==> src/rtl/wsr_pkg.sv <==
// Shared helpers for the window shift register: tap bit offsets and counter sizing.
package wsr_pkg;

  function automatic int cnt_w(input int size, input int stride);
    int m;
    m = (size > stride) ? size : stride;
    return $clog2(m + 1);
  endfunction

  // Bit offset of (channel, tap) in the flattened window bus; tap 0 is newest.
  function automatic int tap_off(input int ch, input int tap, input int size, input int dw);
    return (ch * size + tap) * dw;
  endfunction

endpackage

==> src/rtl/window_shift_register_if.sv <==
// Input/output handshake bundle of the window shift register.
interface window_shift_register_if #(
  parameter int SIZE       = 3,
  parameter int DATA_WIDTH = 32,
  parameter int CHANNELS   = 1
);
  localparam int FW = $clog2(SIZE + 1);

  logic                                in_valid;
  logic                                in_ready;
  logic [CHANNELS*DATA_WIDTH-1:0]      shift_in;
  logic                                out_valid;
  logic                                out_ready;
  logic [CHANNELS*SIZE*DATA_WIDTH-1:0] data_out;
  logic [CHANNELS*DATA_WIDTH-1:0]      shift_out;
  logic [FW-1:0]                       fill_count;

  modport master (
    output in_valid, shift_in, out_ready,
    input  in_ready, out_valid, data_out, shift_out, fill_count
  );

  modport slave (
    input  in_valid, shift_in, out_ready,
    output in_ready, out_valid, data_out, shift_out, fill_count
  );
endinterface

==> src/rtl/wsr_lane.sv <==
// One channel's SIZE-deep tap chain; clear beats load beats shift.
// Load port exists only when WSR_PARALLEL_LOAD_EN is defined.
module wsr_lane
  import wsr_pkg::*;
#(
  parameter int SIZE       = 3,
  parameter int DATA_WIDTH = 32
) (
  input  logic                       clock,
  input  logic                       r_reset,
  input  logic                       clr_i,
  input  logic                       shift_i,
  input  logic [DATA_WIDTH-1:0]      sample_i,
`ifdef WSR_PARALLEL_LOAD_EN
  input  logic                       load_i,
  input  logic [SIZE*DATA_WIDTH-1:0] load_data_i,
`endif
  output logic [SIZE*DATA_WIDTH-1:0] taps_o
);

  logic [SIZE-1:0][DATA_WIDTH-1:0] taps_q, taps_d;

  always_comb begin
    taps_d = taps_q;
    if (clr_i) taps_d = '0;
`ifdef WSR_PARALLEL_LOAD_EN
    else if (load_i) taps_d = load_data_i;
`endif
    else if (shift_i) taps_d = {taps_q[SIZE-2:0], sample_i};
  end

  always_ff @(posedge clock or negedge r_reset) begin
    if (!r_reset) taps_q <= '0;
    else          taps_q <= taps_d;
  end

  assign taps_o = taps_q;

endmodule

==> src/rtl/window_shift_register.sv <==
// Multi-channel tap-delay line with valid/ready, fill tracking, stride and clear.
// Optional parallel window load is enabled by WSR_PARALLEL_LOAD_EN.
module window_shift_register
  import wsr_pkg::*;
#(
  parameter int SIZE       = 3,
  parameter int DATA_WIDTH = 32,
  parameter int CHANNELS   = 1,
  parameter int STRIDE     = 1
) (
  input  logic                                clock,
  input  logic                                r_reset,
  input  logic                                clear,
`ifdef WSR_PARALLEL_LOAD_EN
  input  logic                                load,
  input  logic [CHANNELS*SIZE*DATA_WIDTH-1:0] load_data,
`endif
  window_shift_register_if.slave              bus
);

  localparam int CW = cnt_w(SIZE, STRIDE);
  localparam int FW = $clog2(SIZE + 1);

  logic [FW-1:0] fill_q, fill_d;
  logic [CW-1:0] stride_q, stride_d;
  logic          out_valid_q, out_valid_d;

  logic in_ready, accept, load_en, shift_en, full_after, emit;

  logic [CHANNELS-1:0][SIZE*DATA_WIDTH-1:0] lane_taps;
  logic [CHANNELS*SIZE*DATA_WIDTH-1:0]      data_flat;
  logic [CHANNELS*DATA_WIDTH-1:0]           shift_out_w;

  assign in_ready = !out_valid_q || bus.out_ready;
  assign accept   = bus.in_valid && in_ready;

`ifdef WSR_PARALLEL_LOAD_EN
  assign load_en = load && in_ready && !clear;
`else
  assign load_en = 1'b0;
`endif

  assign shift_en   = accept && !clear && !load_en;
  // This accept leaves the chain full; the first one to do so always emits.
  assign full_after = fill_q >= FW'(SIZE - 1);
  assign emit       = accept && full_after &&
                      ((fill_q != FW'(SIZE)) || (stride_q == CW'(STRIDE - 1)));

  always_comb begin
    fill_d      = fill_q;
    stride_d    = stride_q;
    out_valid_d = out_valid_q;
    if (clear) begin
      fill_d      = '0;
      stride_d    = '0;
      out_valid_d = 1'b0;
    end else if (load_en) begin
      fill_d      = FW'(SIZE);
      stride_d    = '0;
      out_valid_d = 1'b1;
    end else begin
      if (out_valid_q && bus.out_ready) out_valid_d = 1'b0;
      if (accept) begin
        if (fill_q != FW'(SIZE)) fill_d = fill_q + FW'(1);
        if (full_after)          stride_d = emit ? '0 : stride_q + CW'(1);
        if (emit)                out_valid_d = 1'b1;
      end
    end
  end

  always_ff @(posedge clock or negedge r_reset) begin
    if (!r_reset) begin
      fill_q      <= '0;
      stride_q    <= '0;
      out_valid_q <= 1'b0;
    end else begin
      fill_q      <= fill_d;
      stride_q    <= stride_d;
      out_valid_q <= out_valid_d;
    end
  end

  for (genvar c = 0; c < CHANNELS; c++) begin : g_lane
    wsr_lane #(
      .SIZE       (SIZE),
      .DATA_WIDTH (DATA_WIDTH)
    ) u_lane (
      .clock       (clock),
      .r_reset     (r_reset),
      .clr_i       (clear),
      .shift_i     (shift_en),
      .sample_i    (bus.shift_in[c*DATA_WIDTH +: DATA_WIDTH]),
`ifdef WSR_PARALLEL_LOAD_EN
      .load_i      (load_en),
      .load_data_i (load_data[c*SIZE*DATA_WIDTH +: SIZE*DATA_WIDTH]),
`endif
      .taps_o      (lane_taps[c])
    );
  end

  assign data_flat = lane_taps;

  always_comb begin
    shift_out_w = '0;
    for (int c = 0; c < CHANNELS; c++)
      shift_out_w[c*DATA_WIDTH +: DATA_WIDTH] =
        data_flat[tap_off(c, SIZE - 1, SIZE, DATA_WIDTH) +: DATA_WIDTH];
  end

  assign bus.in_ready   = in_ready;
  assign bus.out_valid  = out_valid_q;
  assign bus.data_out   = data_flat;
  assign bus.shift_out  = shift_out_w;
  assign bus.fill_count = fill_q;

endmodule

==> src/flat_wrapper.sv <==
// flat-port wrapper written by rule: the top's interface ports become plain ports
module window_shift_register_flat import wsr_pkg::*;
#(
  parameter int SIZE       = 3,
  parameter int DATA_WIDTH = 32,
  parameter int CHANNELS   = 1,
  parameter int STRIDE     = 1
)
  (clock, r_reset, clear, bus_in_valid, bus_shift_in, bus_out_ready, bus_in_ready, bus_out_valid, bus_data_out, bus_shift_out, bus_fill_count);
  window_shift_register_if #(.SIZE(SIZE), .DATA_WIDTH(DATA_WIDTH), .CHANNELS(CHANNELS)) bus_i ();
  input  logic clock;
  input  logic r_reset;
  input  logic clear;
  input wire logic [$bits(bus_i.in_valid)-1:0] bus_in_valid;
  input wire logic [$bits(bus_i.shift_in)-1:0] bus_shift_in;
  input wire logic [$bits(bus_i.out_ready)-1:0] bus_out_ready;
  output wire logic [$bits(bus_i.in_ready)-1:0] bus_in_ready;
  output wire logic [$bits(bus_i.out_valid)-1:0] bus_out_valid;
  output wire logic [$bits(bus_i.data_out)-1:0] bus_data_out;
  output wire logic [$bits(bus_i.shift_out)-1:0] bus_shift_out;
  output wire logic [$bits(bus_i.fill_count)-1:0] bus_fill_count;
  assign bus_i.in_valid = bus_in_valid;
  assign bus_i.shift_in = bus_shift_in;
  assign bus_i.out_ready = bus_out_ready;
  assign bus_in_ready = bus_i.in_ready;
  assign bus_out_valid = bus_i.out_valid;
  assign bus_data_out = bus_i.data_out;
  assign bus_shift_out = bus_i.shift_out;
  assign bus_fill_count = bus_i.fill_count;
  window_shift_register #(.SIZE(SIZE), .DATA_WIDTH(DATA_WIDTH), .CHANNELS(CHANNELS), .STRIDE(STRIDE)) u_core (.clock(clock), .r_reset(r_reset), .clear(clear), .bus(bus_i));
endmodule
==> config.mk <==
export PLATFORM = ihp-sg13g2
export DESIGN_NAME = window_shift_register_flat
export DESIGN_NICKNAME = d
export VERILOG_FILES = /design/src/rtl/wsr_pkg.sv /design/src/rtl/window_shift_register_if.sv /design/src/rtl/wsr_lane.sv /design/src/rtl/window_shift_register.sv /design/src/flat_wrapper.sv
export SDC_FILE = /design/constraint.sdc
export NUM_CORES = 1
export LEC_CHECK = 0
export BUFFER_PORTS_ARGS = -buffer_cell sg13g2_buf_4
export CELL_PAD_IN_SITES_DETAIL_PLACEMENT = 2
export CELL_PAD_IN_SITES_GLOBAL_PLACEMENT = 2
export CORE_UTILIZATION = 33
export CTS_BUF_LIST = sg13g2_buf_16
export DETAILED_ROUTE_END_ITERATION = 6
export PLACE_DENSITY_LB_ADDON = 0.1
export SLEW_MARGIN = 20
export SYNTH_ARGS = -nofsm -noshare
export SYNTH_HDL_FRONTEND = slang
export SYNTH_SLANG_ARGS = --single-unit
export TNS_END_PERCENT = 100
==> constraint.sdc <==
create_clock -name clock -period 1.07 [get_ports clock]
set_input_delay 0.214 -clock clock [delete_from_list [all_inputs] [get_ports clock]]
set_output_delay 0.214 -clock clock [all_outputs]
set_load 0.01 [all_outputs]
== Word level (Yosys, flattened, before mapping) ==
Index checks and enable logic that the tools add are counted.
Storage, ports and cells
  register bits: 101
  bits of input ports: 37
  output and inout port bits: 132
  logic and storage cells: 39
Operators by class
  add/subtract/negate cells: 2
  magnitude comparators: 1
  equal/unequal tests: 1
  mux-type cells: 13
  reduce and logical (&&, ||, !) cells: 16
Operator list (count)
  $mux 96: 2
  $mux 2: 7
  $reduce_bool 2->1: 4
  $logic_and 1x1->1: 5
  $add 2x1->2 const B: 2
  $mux 1: 4
  $reduce_and 2->1: 2
  $ge 2x2->1 const B: 1
  $logic_not 1->1: 2
  $logic_not 2->1: 1
  $logic_or 1x1->1: 2
  $ne 2x2->1 const B: 1

== Depth between registers and ports, before layout ==
Gate-level depths: netlist (run 1).
  depth in word-level cells: 9
  mapped depth: 7
  mapped depth without buffers: 4

== Modules after synthesis ==
Synthesis (run 1) repeated with hierarchy kept, for this count alone.
Unflattened totals
  cells, all modules: 479
  area total of the unflattened synthesis: 8404.3 um^2
By module, submodules not included
  wsr_lane: times used 1, cells each 416, area each 7682.2 um^2, sequential area each 4702.9 um^2
  window_shift_register: times used 1, cells each 63, area each 722.1 um^2, sequential area each 244.9 um^2

== Worst setup path before layout (run 1) ==
OpenSTA, ideal clock, no wires.
  kind: flip-flop to flip-flop
  from: register u_core.out_valid_q, in the netlist u_core.bus.out_valid
  to: register u_core.g_lane[0].u_lane.taps_q (netlist bit u_core.g_lane[0].u_lane.taps_o[33])
  library setup time: 0.126 ns
  data arrival time: 0.674 ns
  required time: 0.944 ns
  path slack: 0.269 ns
  stages on the path, launching flop included: 8
  path buffers: 3
  period minus slack after synthesis: 0.801 ns
  cells stage by stage: dfrbpq_1 nor2b_2 buf_8 inv_4 buf_16 buf_8 nand3_1 a21oi_1
Between the ends
  longest elaborated chain between the ends: 5
RTL lines
  from (decl): RTL line window_shift_register.sv:26  | logic out_valid_q, out_valid_d;
  from (signal assigned): RTL line window_shift_register.sv:79  | out_valid_q <= out_valid_d;
  $logic_not 1->1: RTL line window_shift_register.sv:34  | assign in_ready = !out_valid_q || bus.out_ready;
  $logic_or 1x1->1: RTL line window_shift_register.sv:34
  $logic_and 1x1->1: RTL line window_shift_register.sv:35  | assign accept = bus.in_valid && in_ready;
  $logic_and 1x1->1: RTL line window_shift_register.sv:43  | assign shift_en = accept && !clear && !load_en;
  $reduce_bool 2->1 (no source line)
  to (signal assigned): RTL line wsr_lane.sv:34  | else taps_q <= taps_d;
  to (decl): RTL line wsr_lane.sv:21  | logic [SIZE-1:0][DATA_WIDTH-1:0] taps_q, taps_d;
No other way between the ends.
A chain may end at the register's enable or synchronous reset.

== Worst setup path in the final report (run 1) ==
  from: register u_core.out_valid_q, in the netlist u_core.bus.out_valid
  to: output port bus_in_ready
Between the ends
  longest elaborated chain between the ends: 2
RTL lines
  $logic_not 1->1: RTL line window_shift_register.sv:34
  $logic_or 1x1->1: RTL line window_shift_register.sv:34
  to (decl): RTL line flat_wrapper.sv:17  | output wire logic [$bits(bus_i.in_ready)-1:0] bus_in_ready;
No other way between the ends.

==> parameters.txt, run 1 <==
Parameter                              Value

Layout
  Commonest non-fill, non-tap cells in the layout    sg13g2_buf_4, sg13g2_a21oi_1, sg13g2_dfrbpq_1
  Ratio of cells with drive above 1 in the final layout    0.320
  Number of antenna cells inserted    0
  Most common cell after layout, fill and taps aside    sg13g2_buf_4
  Post-layout instance area    12400 µm²
  Area growth from synthesis to layout    42.5%
  Final #Nets    775
  Final cell utilization of the core    0.482

Drt
  Metal4 wirelength from detailed routing    158 µm
  Metal2 Routed Length    13500 µm
  Post-Route WL    25000 µm
  1st-pass router iterations    4
  Final ANT Viol Nets    0
  DRC Markers    0
  Number of violations reported at the end of detailed-routing iteration 0    237
  Uppermost signal routing layer after detailed routing    Metal4
  Average wire length per cell after detail routing    33.5 µm
  Average via count per standard cell    6.05
  Length of routed Metal3 wiring    11400 µm
  Vias after detailed routing    4519

Setup path
  Arrival @ worst endpoint    0.80 ns
  Critical Path Start Type    flip-flop
  Top fanout value on the critical path    8
  Setup crit end kind    output port
  Type of the setup path with the least slack    reg2out
  Worst path required time    0.86 ns

Power
  Internal cell power    0.00794 W
  Proportion of total power due to net switching    0.168
  Switching power summed over all nets    0.00160 W
  Clock share of power    0.366
  Reg power frac    0.560
  Leakage    923 nW
  Combinational Power Share    0.074
  Maximum VDD drop    13.1 mV
  Total power density per cell area    768 nW/µm²

Synthesis
  Net count of the mapped netlist    537
  Synth Instances    500
  Post-synthesis sequential area ratio    0.568
  Cell area after technology mapping    8720 µm²
  Count of distinct cell types in the synthesized netlist    20
  Number of flip-flops and latches in the synthesized netlist    101
  Number of warning messages in the yosys log    1
  Post-synthesis area per instance    17.4 µm²

STA
  Measured slew at the worst slew-check pin    0.234 ns
  Final setup violation count    0
  Unrepaired setup endpoints after global routing    true
  Max Transition Viols Final    0
  Skew final    0.00791 ns
  Pins over their fanout limit    1
  Final count of hold timing violations    0
  Fraction of the cycle the final worst path needs    0.949
  Crit path time final    1.02 ns
  Worst hold slack after final layout    0.169 ns
  Post-Route Setup TNS    0 ns
  Worst slew margin relative to its limit    0.907
  Maximum achievable frequency    0.985 GHz

GRT
  Antenna violations before repair    0
  Global routing usage summed across all routing layers    0.0860
  First-pass GRT wire length    38200 µm
  Residual overflow from global routing    0
  Maximum number of pins on one net before global-route repair    17
  Vias in the first global route    5025

Clock network
  Clock transition at the registers of the reported paths    0.03 ns
  Clock tree from TritonCTS    built
  Sinks on Clock Net    101
  Later-pin clock latency in the skew report    0.22 ns
  H-tree Lvls    4
  Clock Root Buffer    sg13g2_buf_16
  Clock buffer count from CTS    17
  Number of buffers between clock root and the deepest sink    2

Flow run
  Max-Cap Viols    0

Place
  Port Buf Inserts    168
  GPL Wtd Cong    0.511
  Placed Area    11500 µm²
  HPWL after DPL    19900 µm

Floorplanning
  Die area    39000 µm²
  Std-Cell Rows    42
  Initial standard-cell utilization of the core    0.338
  Chip width    198 µm
  Core Region    25800 µm²
  Number of I/O pins    169
  Die span in y    198 µm
  Number of tap cells inserted    0

Min path
  Worst hold-check path type    in2reg

Outcome
  Result of the run    complete, but fails checks
  Failing checks    fanout limit
## metal layers
metal	vias to the layer above	track usage
Metal1	2338	-
Metal2	2148	0.218
Metal3	33	0.135
Metal4	0	0
Metal5	-	0
## registers in the layout (all words and copies together), names as in the netlist
register                     cells
u_core.bus.fill_count            2
u_core.bus.out_valid             1
u_core.g_lane.u_lane.taps_o     96
u_core.stride_q                  2
## power by group through the flow
| stage | combinational [W] | clock [W] | sequential [W] |
|---|---|---|---|
| CTS | 0.000711 | 0.00354 | 0.00535 |
| global route | 0.000771 | 0.00367 | 0.00536 |
| floorplan | 0.000236 | 0 | 0.00538 |
| global placement | 0.000682 | 0 | 0.00539 |
| detailed placement | 0.000704 | 0 | 0.00539 |
| finish | 0.000702 | 0.00349 | 0.00535 |
## area by class of cell
class / instances / area (µm²)
clock buffers: 17 / 771
clock inverters: 11 / 59.9
fillers: 1616 / 13300
inverters: 3 / 27.2
multi-input cells: 309 / 2810
flip-flops and latches: 101 / 4950
repair buffers: 306 / 3810
## worst paths after layout
check / from / endpoint / slack, ns / depth (start not counted)
min in group asynchronous: r_reset / u_core.g_lane[0].u_lane.taps_o[4]$_DFFE_PN0P_ / 0.32 / 2
worst max register to register: u_core.bus.out_valid$_DFF_PN0_ / u_core.g_lane[0].u_lane.taps_o[38]$_DFFE_PN0P_ / 0.08 / 6
worst max-delay path: u_core.bus.out_valid$_DFF_PN0_ / bus_in_ready / 0.05 / 4
max in group asynchronous: r_reset / u_core.g_lane[0].u_lane.taps_o[89]$_DFFE_PN0P_ / 0.45 / 3
worst min-delay path: bus_shift_in[25] / u_core.g_lane[0].u_lane.taps_o[25]$_DFFE_PN0P_ / 0.17 / 3
worst min register to register: u_core.g_lane[0].u_lane.taps_o[38]$_DFFE_PN0P_ / u_core.g_lane[0].u_lane.taps_o[70]$_DFFE_PN0P_ / 0.32 / 2
## Yosys cell counts (all sizes together)
library cell	instances	area, µm²
a21oi	100	907
and2	2	18.1
and4	1	14.5
buf	87	933
dfrbpq	101	4950
inv	3	27.2
nand2	1	7.26
nand2b	1	9.07
nand3	97	880
nand4	2	21.8
nor2	2	14.5
nor2b	2	21.8
nor3	2	18.1
o21ai	99	898
## worst max-delay path, cell delays in order, from the launching register on
cell,delay [ns]
sg13g2_dfrbpq_2,0.19
sg13g2_nor2b_2,0.18
sg13g2_inv_4,0.06
sg13g2_buf_8,0.09
sg13g2_buf_4,0.08
## kinds of logic (layout without fill, tap and decap cells)
group / count (synthesis) / count (layout) / synth area share
and+or+nand+nor: 110 / 110 / 0.115
AOI/OAI and AO/OA: 199 / 199 / 0.207
DFF: 101 / 101 / 0.568
buffers and inverters: 90 / 337 / 0.110
## metrics by stage
stage	power [W]	setup slack [ns]	std cells
global placement	0.00607	0.0564	710
global route	0.00980	-0.0124	747
finish	0.00954	0.0544	747
detailed placement	0.00609	-0.222	714
CTS	0.00960	0.0113	744
floorplan	0.00562	0.269	500
## timing repair
action,CTS,global route
resized for setup,4,14
pin swaps,0,0
cloned,0,0
endpoints found under the setup margin,6,47
hold buffers,0,0
setup buffers,2,3
Note: power is estimated with default switching activity, not from simulation.
==> run 2, diff against run 1 <==
--- a/config.mk
+++ b/config.mk
@@ -10,2 +10,3 @@
 export CELL_PAD_IN_SITES_GLOBAL_PLACEMENT = 2
+export CORE_ASPECT_RATIO = 1.25
 export CORE_UTILIZATION = 33
==> constraint.sdc (replaced) <==
create_clock -name clock -period 1.07 [get_ports clock]
set_input_delay 0.321 -clock clock [delete_from_list [all_inputs] [get_ports clock]]
set_output_delay 0.321 -clock clock [all_outputs]
set_load 0.01 [all_outputs]
==> run 2 against run 1 <==
Against the previous run: the run ends with fanout limit, setup timing unresolved; clock skew down 0.0042 ns; critical path depth is 1 lower; design area grew 2.2%; worst hold slack gained 0.10 ns; global-route usage is 0.069 points higher; largest cell class unchanged; clock power hardly changed; flip-flop and latch count unchanged; critical path type unchanged; sequential power about the same; largest power group unchanged; utilization rose by 1.1 points.
==> parameters.txt, run 2 (synthesis gave the netlist of run 1 again) <==
Parameter                              Value

Outcome
  Result of the run    complete, but fails checks
  Failing checks    fanout limit, setup timing

Setup path
  Flop2flop setup slack    0.03 ns (-0.05 ns)
  Critical Path Start Type    flip-flop
  Worst path required time    0.75 ns (-0.11 ns)
  Reg-to-reg startpoint    u_core.bus.out_valid$_DFF_PN0_
  Top fanout value on the critical path    4 (-4)
  Setup crit end kind    output port
  Arrival @ worst endpoint    0.76 ns (-0.04 ns)
  Critical path startpoint    u_core.bus.out_valid$_DFF_PN0_
  Type of the setup path with the least slack    reg2out

Flow run
  Max-Cap Viols    0 (unchanged)

STA
  Crit path time final    1.08 ns (+0.0644 ns)
  Fraction of the cycle the final worst path needs    1.01 (+0.0602)
  Final count of hold timing violations    0 (unchanged)
  Post-Route Setup TNS    -0.0100 ns (-0.0100 ns)
  Unrepaired setup endpoints after global routing    true
  Final critical-path setup slack    -0.0100 ns (-0.0644 ns)
  Maximum achievable frequency    0.926 GHz (-6.0%)
  Worst slew margin relative to its limit    0.922 (+0.0151)
  Final setup violation count    1 (+1)
  Measured slew at the worst slew-check pin    0.196 ns (-0.0380 ns)
  Max Transition Viols Final    0 (unchanged)
  Pins over their fanout limit    1 (unchanged)
  Skew final    0.00371 ns (-0.00420 ns)

Floorplanning
  Die area    39100 µm² (+0.18%)
  Core Region    25800 µm² (about the same)
  Number of tap cells inserted    0 (unchanged)
  Number of I/O pins    169 (unchanged)
  Initial standard-cell utilization of the core    0.339 (about the same)
  Die span in y    217 µm (+9.7%)
  Std-Cell Rows    47 (+12%)
  Chip width    180 µm (-8.7%)

Layout
  Commonest non-fill, non-tap cells in the layout    sg13g2_buf_4, sg13g2_dfrbpq_1, sg13g2_o21ai_1, sg13g2_a21oi_1, sg13g2_nand3_1
  Ratio of cells with drive above 1 in the final layout    0.356 (+0.0361)
  Final #Nets    761 (-1.8%)
  Final cell utilization of the core    0.493 (+0.0109)
  Area of all sequential standard cells    4950 µm² (unchanged)
  Area growth from synthesis to layout    45.7%
  Number of flip-flops in the largest register    96 (unchanged)
  Filler cell count in the final layout    1635 (+1.2%)
  Number of antenna cells inserted    0 (unchanged)
  Most common cell after layout, fill and taps aside    sg13g2_buf_4
  Multi-input combinational cell area    2820 µm² (+0.19%)

GRT
  First-pass GRT wire length    38500 µm (+0.89%)
  Global routing usage summed across all routing layers    0.0867 (+0.000686)
  Vias in the first global route    4993 (-0.64%)
  Maximum number of pins on one net before global-route repair    17 (unchanged)
  Residual overflow from global routing    0 (unchanged)
  Antenna violations before repair    0 (unchanged)

Min path
  Worst hold-check path type    in2reg
  Origin of the worst min-delay path    bus_shift_in[14]

Clock network
  Later-pin clock latency in the skew report    0.22 ns (about the same)
  Clock Root Buffer    sg13g2_buf_16
  Clock buffer count from CTS    17 (unchanged)
  Number of buffers between clock root and the deepest sink    2 (unchanged)
  Sinks on Clock Net    101 (unchanged)
  Count of hold buffers inserted by post-cts repair    0 (unchanged)
  Clock tree from TritonCTS    built
  H-tree Lvls    4 (unchanged)
  Clock transition at the registers of the reported paths    0.03 ns (about the same)

Power
  Total power density per cell area    753 nW/µm² (-1.9%)
  Maximum VDD drop    13.6 mV (+3.9%)
  Power consumption    0.00957 W (+0.31%)
  Leakage    906 nW (-1.9%)

Drt
  Average wire length per cell after detail routing    34.2 µm (+2.1%)
  DRC Markers    0 (unchanged)
  Vias after detailed routing    4406 (-2.5%)
  Post-Route WL    25100 µm (+0.20%)
  Final ANT Viol Nets    0 (unchanged)
  Number of violations reported at the end of detailed-routing iteration 0    215 (-9.3%)
  Average via count per standard cell    6.01 (-0.64%)
  1st-pass router iterations    4 (unchanged)

Place
  Worst setup slack before clock tree synthesis    -0.367 ns (-0.146 ns)
  GPL Wtd Cong    0.562 (+10%)
  HPWL after DPL    19800 µm (-0.31%)
  Port Buf Inserts    168 (unchanged)
run 2: changes by cell type in the layout (fill, tap and decap cells not counted):
cell and change:
sg13g2_buf_16 +3, sg13g2_buf_2 +1, sg13g2_buf_1 -35, sg13g2_buf_4 +2, sg13g2_a21oi_1 -1, sg13g2_a21oi_2 +1
sg13g2_buf_8 +15
run 2: final cells by class:
class,instances,share of cell area
Multi-Input combinational cell,309,0.222
Timing Repair Buffer,292,0.321
Clock buffer,17,0.0607
Clock inverter,11,0.00471
Sequential cell,101,0.390
Inverter,3,0.00214
run 2: layer usage:
metal   vias to the layer above  routed length, µm  GRT usage
Metal1                     2293                  -          -
Metal2                     2102              13900      0.224
Metal5                        -                  0          0
Metal3                       11              11100      0.133
Metal4                        0                 42          0
run 2: report_power, final:
| group | internal, W | switching (W) |
|---|---|---|
| Sequential | 0.00527 | 0.0000780 |
| Clock | 0.00232 | 0.00117 |
| Combinational | 0.000373 | 0.000356 |
| Total | 0.00796 | 0.00160 |
run 2: worst max-delay path, stage by stage, from the launching register on:
cell,delay [ns]
sg13g2_dfrbpq_2,0.19
sg13g2_nor2b_2,0.19
sg13g2_inv_4,0.08
sg13g2_buf_8,0.09
run 2: what timing repair did:
item | 4_1_cts | 5_1_grt
pin swaps | 0 | 3
endpoints found under the setup margin | 26 | 68
setup buffers | 4 | 6
gates cloned | 0 | 0
gates resized for setup | 17 | 19
run 2: worst paths after layout:
kind | end | cells past startpoint
min in group asynchronous | u_core.g_lane[0].u_lane.taps_o[95]$_DFFE_PN0P_ | 1
worst min-delay path | u_core.g_lane[0].u_lane.taps_o[14]$_DFFE_PN0P_ | 3
worst max register to register | u_core.g_lane[0].u_lane.taps_o[12]$_DFFE_PN0P_ | 7
max in group asynchronous | u_core.g_lane[0].u_lane.taps_o[93]$_DFFE_PN0P_ | 3
worst max-delay path | bus_in_ready | 3
worst min register to register | u_core.g_lane[0].u_lane.taps_o[47]$_DFFE_PN0P_ | 2
run 2: per-stage QoR:
step           cells  instance area, µm²  hold WS (ns)
6_report         733               12700         0.273
5_1_grt          733               12700         0.260
4_1_cts          728               12500         0.253
3_5_place_dp     696               11600         0.310
3_3_place_gp     691               11600         0.309
2_1_floorplan    500                8720         0.299
==> run 3, diff against run 2 <==
CTS_BUF_LIST = not set   (was sg13g2_buf_16)
==> run 3 against run 2 <==
Against the previous run: the flow still finishes with violations (fanout limit, setup timing); flip-flop and latch count unchanged; design area down 1.2%; first-iteration DRC count down 24%; cell count is 0.41% lower; sequential share of layout area is 0.49 points higher; utilization fell by 0.60 points; clock power is 1% lower.
==> parameters.txt, run 3 (synthesis gave the netlist of run 1 again) <==
Parameter                              Value

Outcome
  Result of the run    complete, but fails checks
  Failing checks    fanout limit, setup timing

Setup path
  Delay of the slowest cell on the worst path    0.19 ns (about the same)
  Slowest cell on crit path    sg13g2_dfrbpq_2
  Type of the setup path with the least slack    reg2out
  Top fanout value on the critical path    3 (-1)
  Combined buffer and inverter count along the critical path    2 (unchanged)
  Cell type group with the largest total delay on the critical path    flip-flops
  Setup crit end kind    output port
  Critical path cell sequence    nor2b_2 > inv_4 > buf_8
  Worst path required time    0.75 ns (about the same)
  Critical Path Start Type    flip-flop
  Flop2flop setup slack    -0.01 ns (-0.04 ns)
  Arrival @ worst endpoint    0.80 ns (+0.04 ns)

Place
  GPL Wtd Cong    0.562 (unchanged)
  HPWL after DPL    19800 µm (unchanged)
  Placed Area    11600 µm² (unchanged)
  Port Buf Inserts    168 (unchanged)

Drt
  Vias after detailed routing    4383 (-0.52%)
  DRC Markers    0 (unchanged)
  Average via count per standard cell    6.00 (-0.11%)
  1st-pass router iterations    4 (unchanged)
  Number of violations reported at the end of detailed-routing iteration 0    163 (-24%)
  Post-Route WL    25000 µm (-0.30%)
  Average wire length per cell after detail routing    34.2 µm (+0.11%)
  Final ANT Viol Nets    0 (unchanged)

Min path
  Worst hold-check path type    in2reg

Floorplanning
  Core Region    25800 µm² (unchanged)
  Initial standard-cell utilization of the core    0.339 (unchanged)
  Die area    39100 µm² (unchanged)
  Std-Cell Rows    47 (unchanged)
  Number of I/O pins    169 (unchanged)
  Chip width    180 µm (unchanged)
  Number of tap cells inserted    0 (unchanged)
  Die span in y    217 µm (unchanged)

STA
  Fraction of the cycle the final worst path needs    1.04 (+0.0346)
  Max Transition Viols Final    0 (unchanged)
  Maximum achievable frequency    0.895 GHz (-3.3%)
  Final count of hold timing violations    0 (unchanged)
  Crit path time final    1.12 ns (+0.0370 ns)
  Final setup violation count    9 (+8)
  Final critical-path setup slack    -0.0470 ns (-0.0370 ns)
  Measured slew at the worst slew-check pin    0.192 ns (-0.00421 ns)
  Unrepaired setup endpoints after global routing    true
  Pins over their fanout limit    1 (unchanged)
  Skew final    0.00209 ns (-0.00162 ns)
  Worst slew margin relative to its limit    0.924 (+0.00168)

Layout
  Post-layout instance area    12600 µm² (-1.2%)
  Final #Nets    758 (-0.39%)
  Number of flip-flops in the largest register    96 (unchanged)
  Area growth from synthesis to layout    44.0%
  Ratio of cells with drive above 1 in the final layout    0.362 (+0.00557)
  Commonest non-fill, non-tap cells in the layout    sg13g2_buf_4, sg13g2_o21ai_1, sg13g2_a21oi_1, sg13g2_dfrbpq_1, sg13g2_nand3_1
  Final cell utilization of the core    0.487 (-0.00599)
  Filler cell count in the final layout    1646 (+0.67%)
  Most common cell after layout, fill and taps aside    sg13g2_buf_4
  Number of antenna cells inserted    0 (unchanged)

Clock network
  Clock transition at the registers of the reported paths    0.03 ns (about the same)
  Later-pin clock latency in the skew report    0.30 ns (+0.08 ns)
  Count of hold buffers inserted by post-cts repair    0 (unchanged)
  Clock tree from TritonCTS    built
  Number of buffers between clock root and the deepest sink    2 (unchanged)
  Sinks on Clock Net    101 (unchanged)
  Clock buffer count from CTS    17 (unchanged)
  H-tree Lvls    4 (unchanged)
  Clock Root Buffer    sg13g2_buf_8

Flow run
  Max-Cap Viols    0 (unchanged)

GRT
  Residual overflow from global routing    0 (unchanged)
  First-pass GRT wire length    38600 µm (+0.26%)
  Antenna violations before repair    0 (unchanged)
  Vias in the first global route    4992 (-0.020%)
  Maximum number of pins on one net before global-route repair    17 (unchanged)
  Global routing usage summed across all routing layers    0.0869 (+0.000273)

Power
  Power consumption    0.00951 W (-0.62%)
  Maximum VDD drop    16.4 mV (+20%)
  Total power density per cell area    758 nW/µm² (+0.60%)
  Leakage    909 nW (+0.38%)
## run 3: cell types whose count changed in the layout (fill, tap and decap cells not counted), sizes merged
cell / change
buf: -3
## run 3: timing repair
item,4_1_cts,5_1_grt
gates resized for setup,18,9
setup endpoints to repair,26,75
pin swaps,0,1
gates cloned,0,0
setup buffers,5,1
## run 3: layout make-up
cell class / instances / area, µm² / share of cell area
clock buffers: 17 / 749 / 0.0597
clock inverters: 11 / 59.9 / 0.00477
inverters: 3 / 27.2 / 0.00217
multi-input cells: 309 / 2820 / 0.224
flip-flops and latches: 101 / 4950 / 0.395
repair buffers: 289 / 3950 / 0.314
## run 3: where the power goes
group          internal, W  switching [W]
clock              0.00227        0.00118
combinational     0.000366       0.000355
sequential         0.00526      0.0000778
## run 3: worst paths after layout
path,startpoint,end,cells past startpoint
worst max register to register,u_core.bus.out_valid$_DFF_PN0_,u_core.g_lane[0].u_lane.taps_o[58]$_DFFE_PN0P_,6
worst min-delay path,bus_shift_in[14],u_core.g_lane[0].u_lane.taps_o[14]$_DFFE_PN0P_,3
max in group asynchronous,r_reset,u_core.g_lane[0].u_lane.taps_o[93]$_DFFE_PN0P_,3
worst min register to register,u_core.g_lane[0].u_lane.taps_o[15]$_DFFE_PN0P_,u_core.g_lane[0].u_lane.taps_o[47]$_DFFE_PN0P_,2
worst max-delay path,u_core.bus.out_valid$_DFF_PN0_,bus_in_ready,3
min in group asynchronous,r_reset,u_core.g_lane[0].u_lane.taps_o[95]$_DFFE_PN0P_,1
## run 3: worst min-delay path, stage by stage
cell and delay, ns:
sg13g2_buf_4 0.06, sg13g2_nand3_1 0.03, sg13g2_a21oi_1 0.05
## run 3: metrics by stage
stage | hold slack, ns | TNS (ns) | worst slack, ns | std cells
5_1_grt | 0.175 | -2.53 | -0.0975 | 730
2_1_floorplan | 0.299 | 0 | 0.146 | 500
3_5_place_dp | 0.310 | -9.96 | -0.367 | 696
3_3_place_gp | 0.309 | -3.88 | -0.0723 | 691
4_1_cts | 0.173 | -0.143 | -0.0692 | 729
6_report | 0.192 | -0.0879 | -0.0470 | 730
## run 3: layer usage
metal   vias up  wire, µm  global-route usage
Metal5        -         0                   0
Metal4        0        72                   0
Metal3       18     11100               0.134
Metal2     2072     13800               0.224
Metal1     2293         -                   -
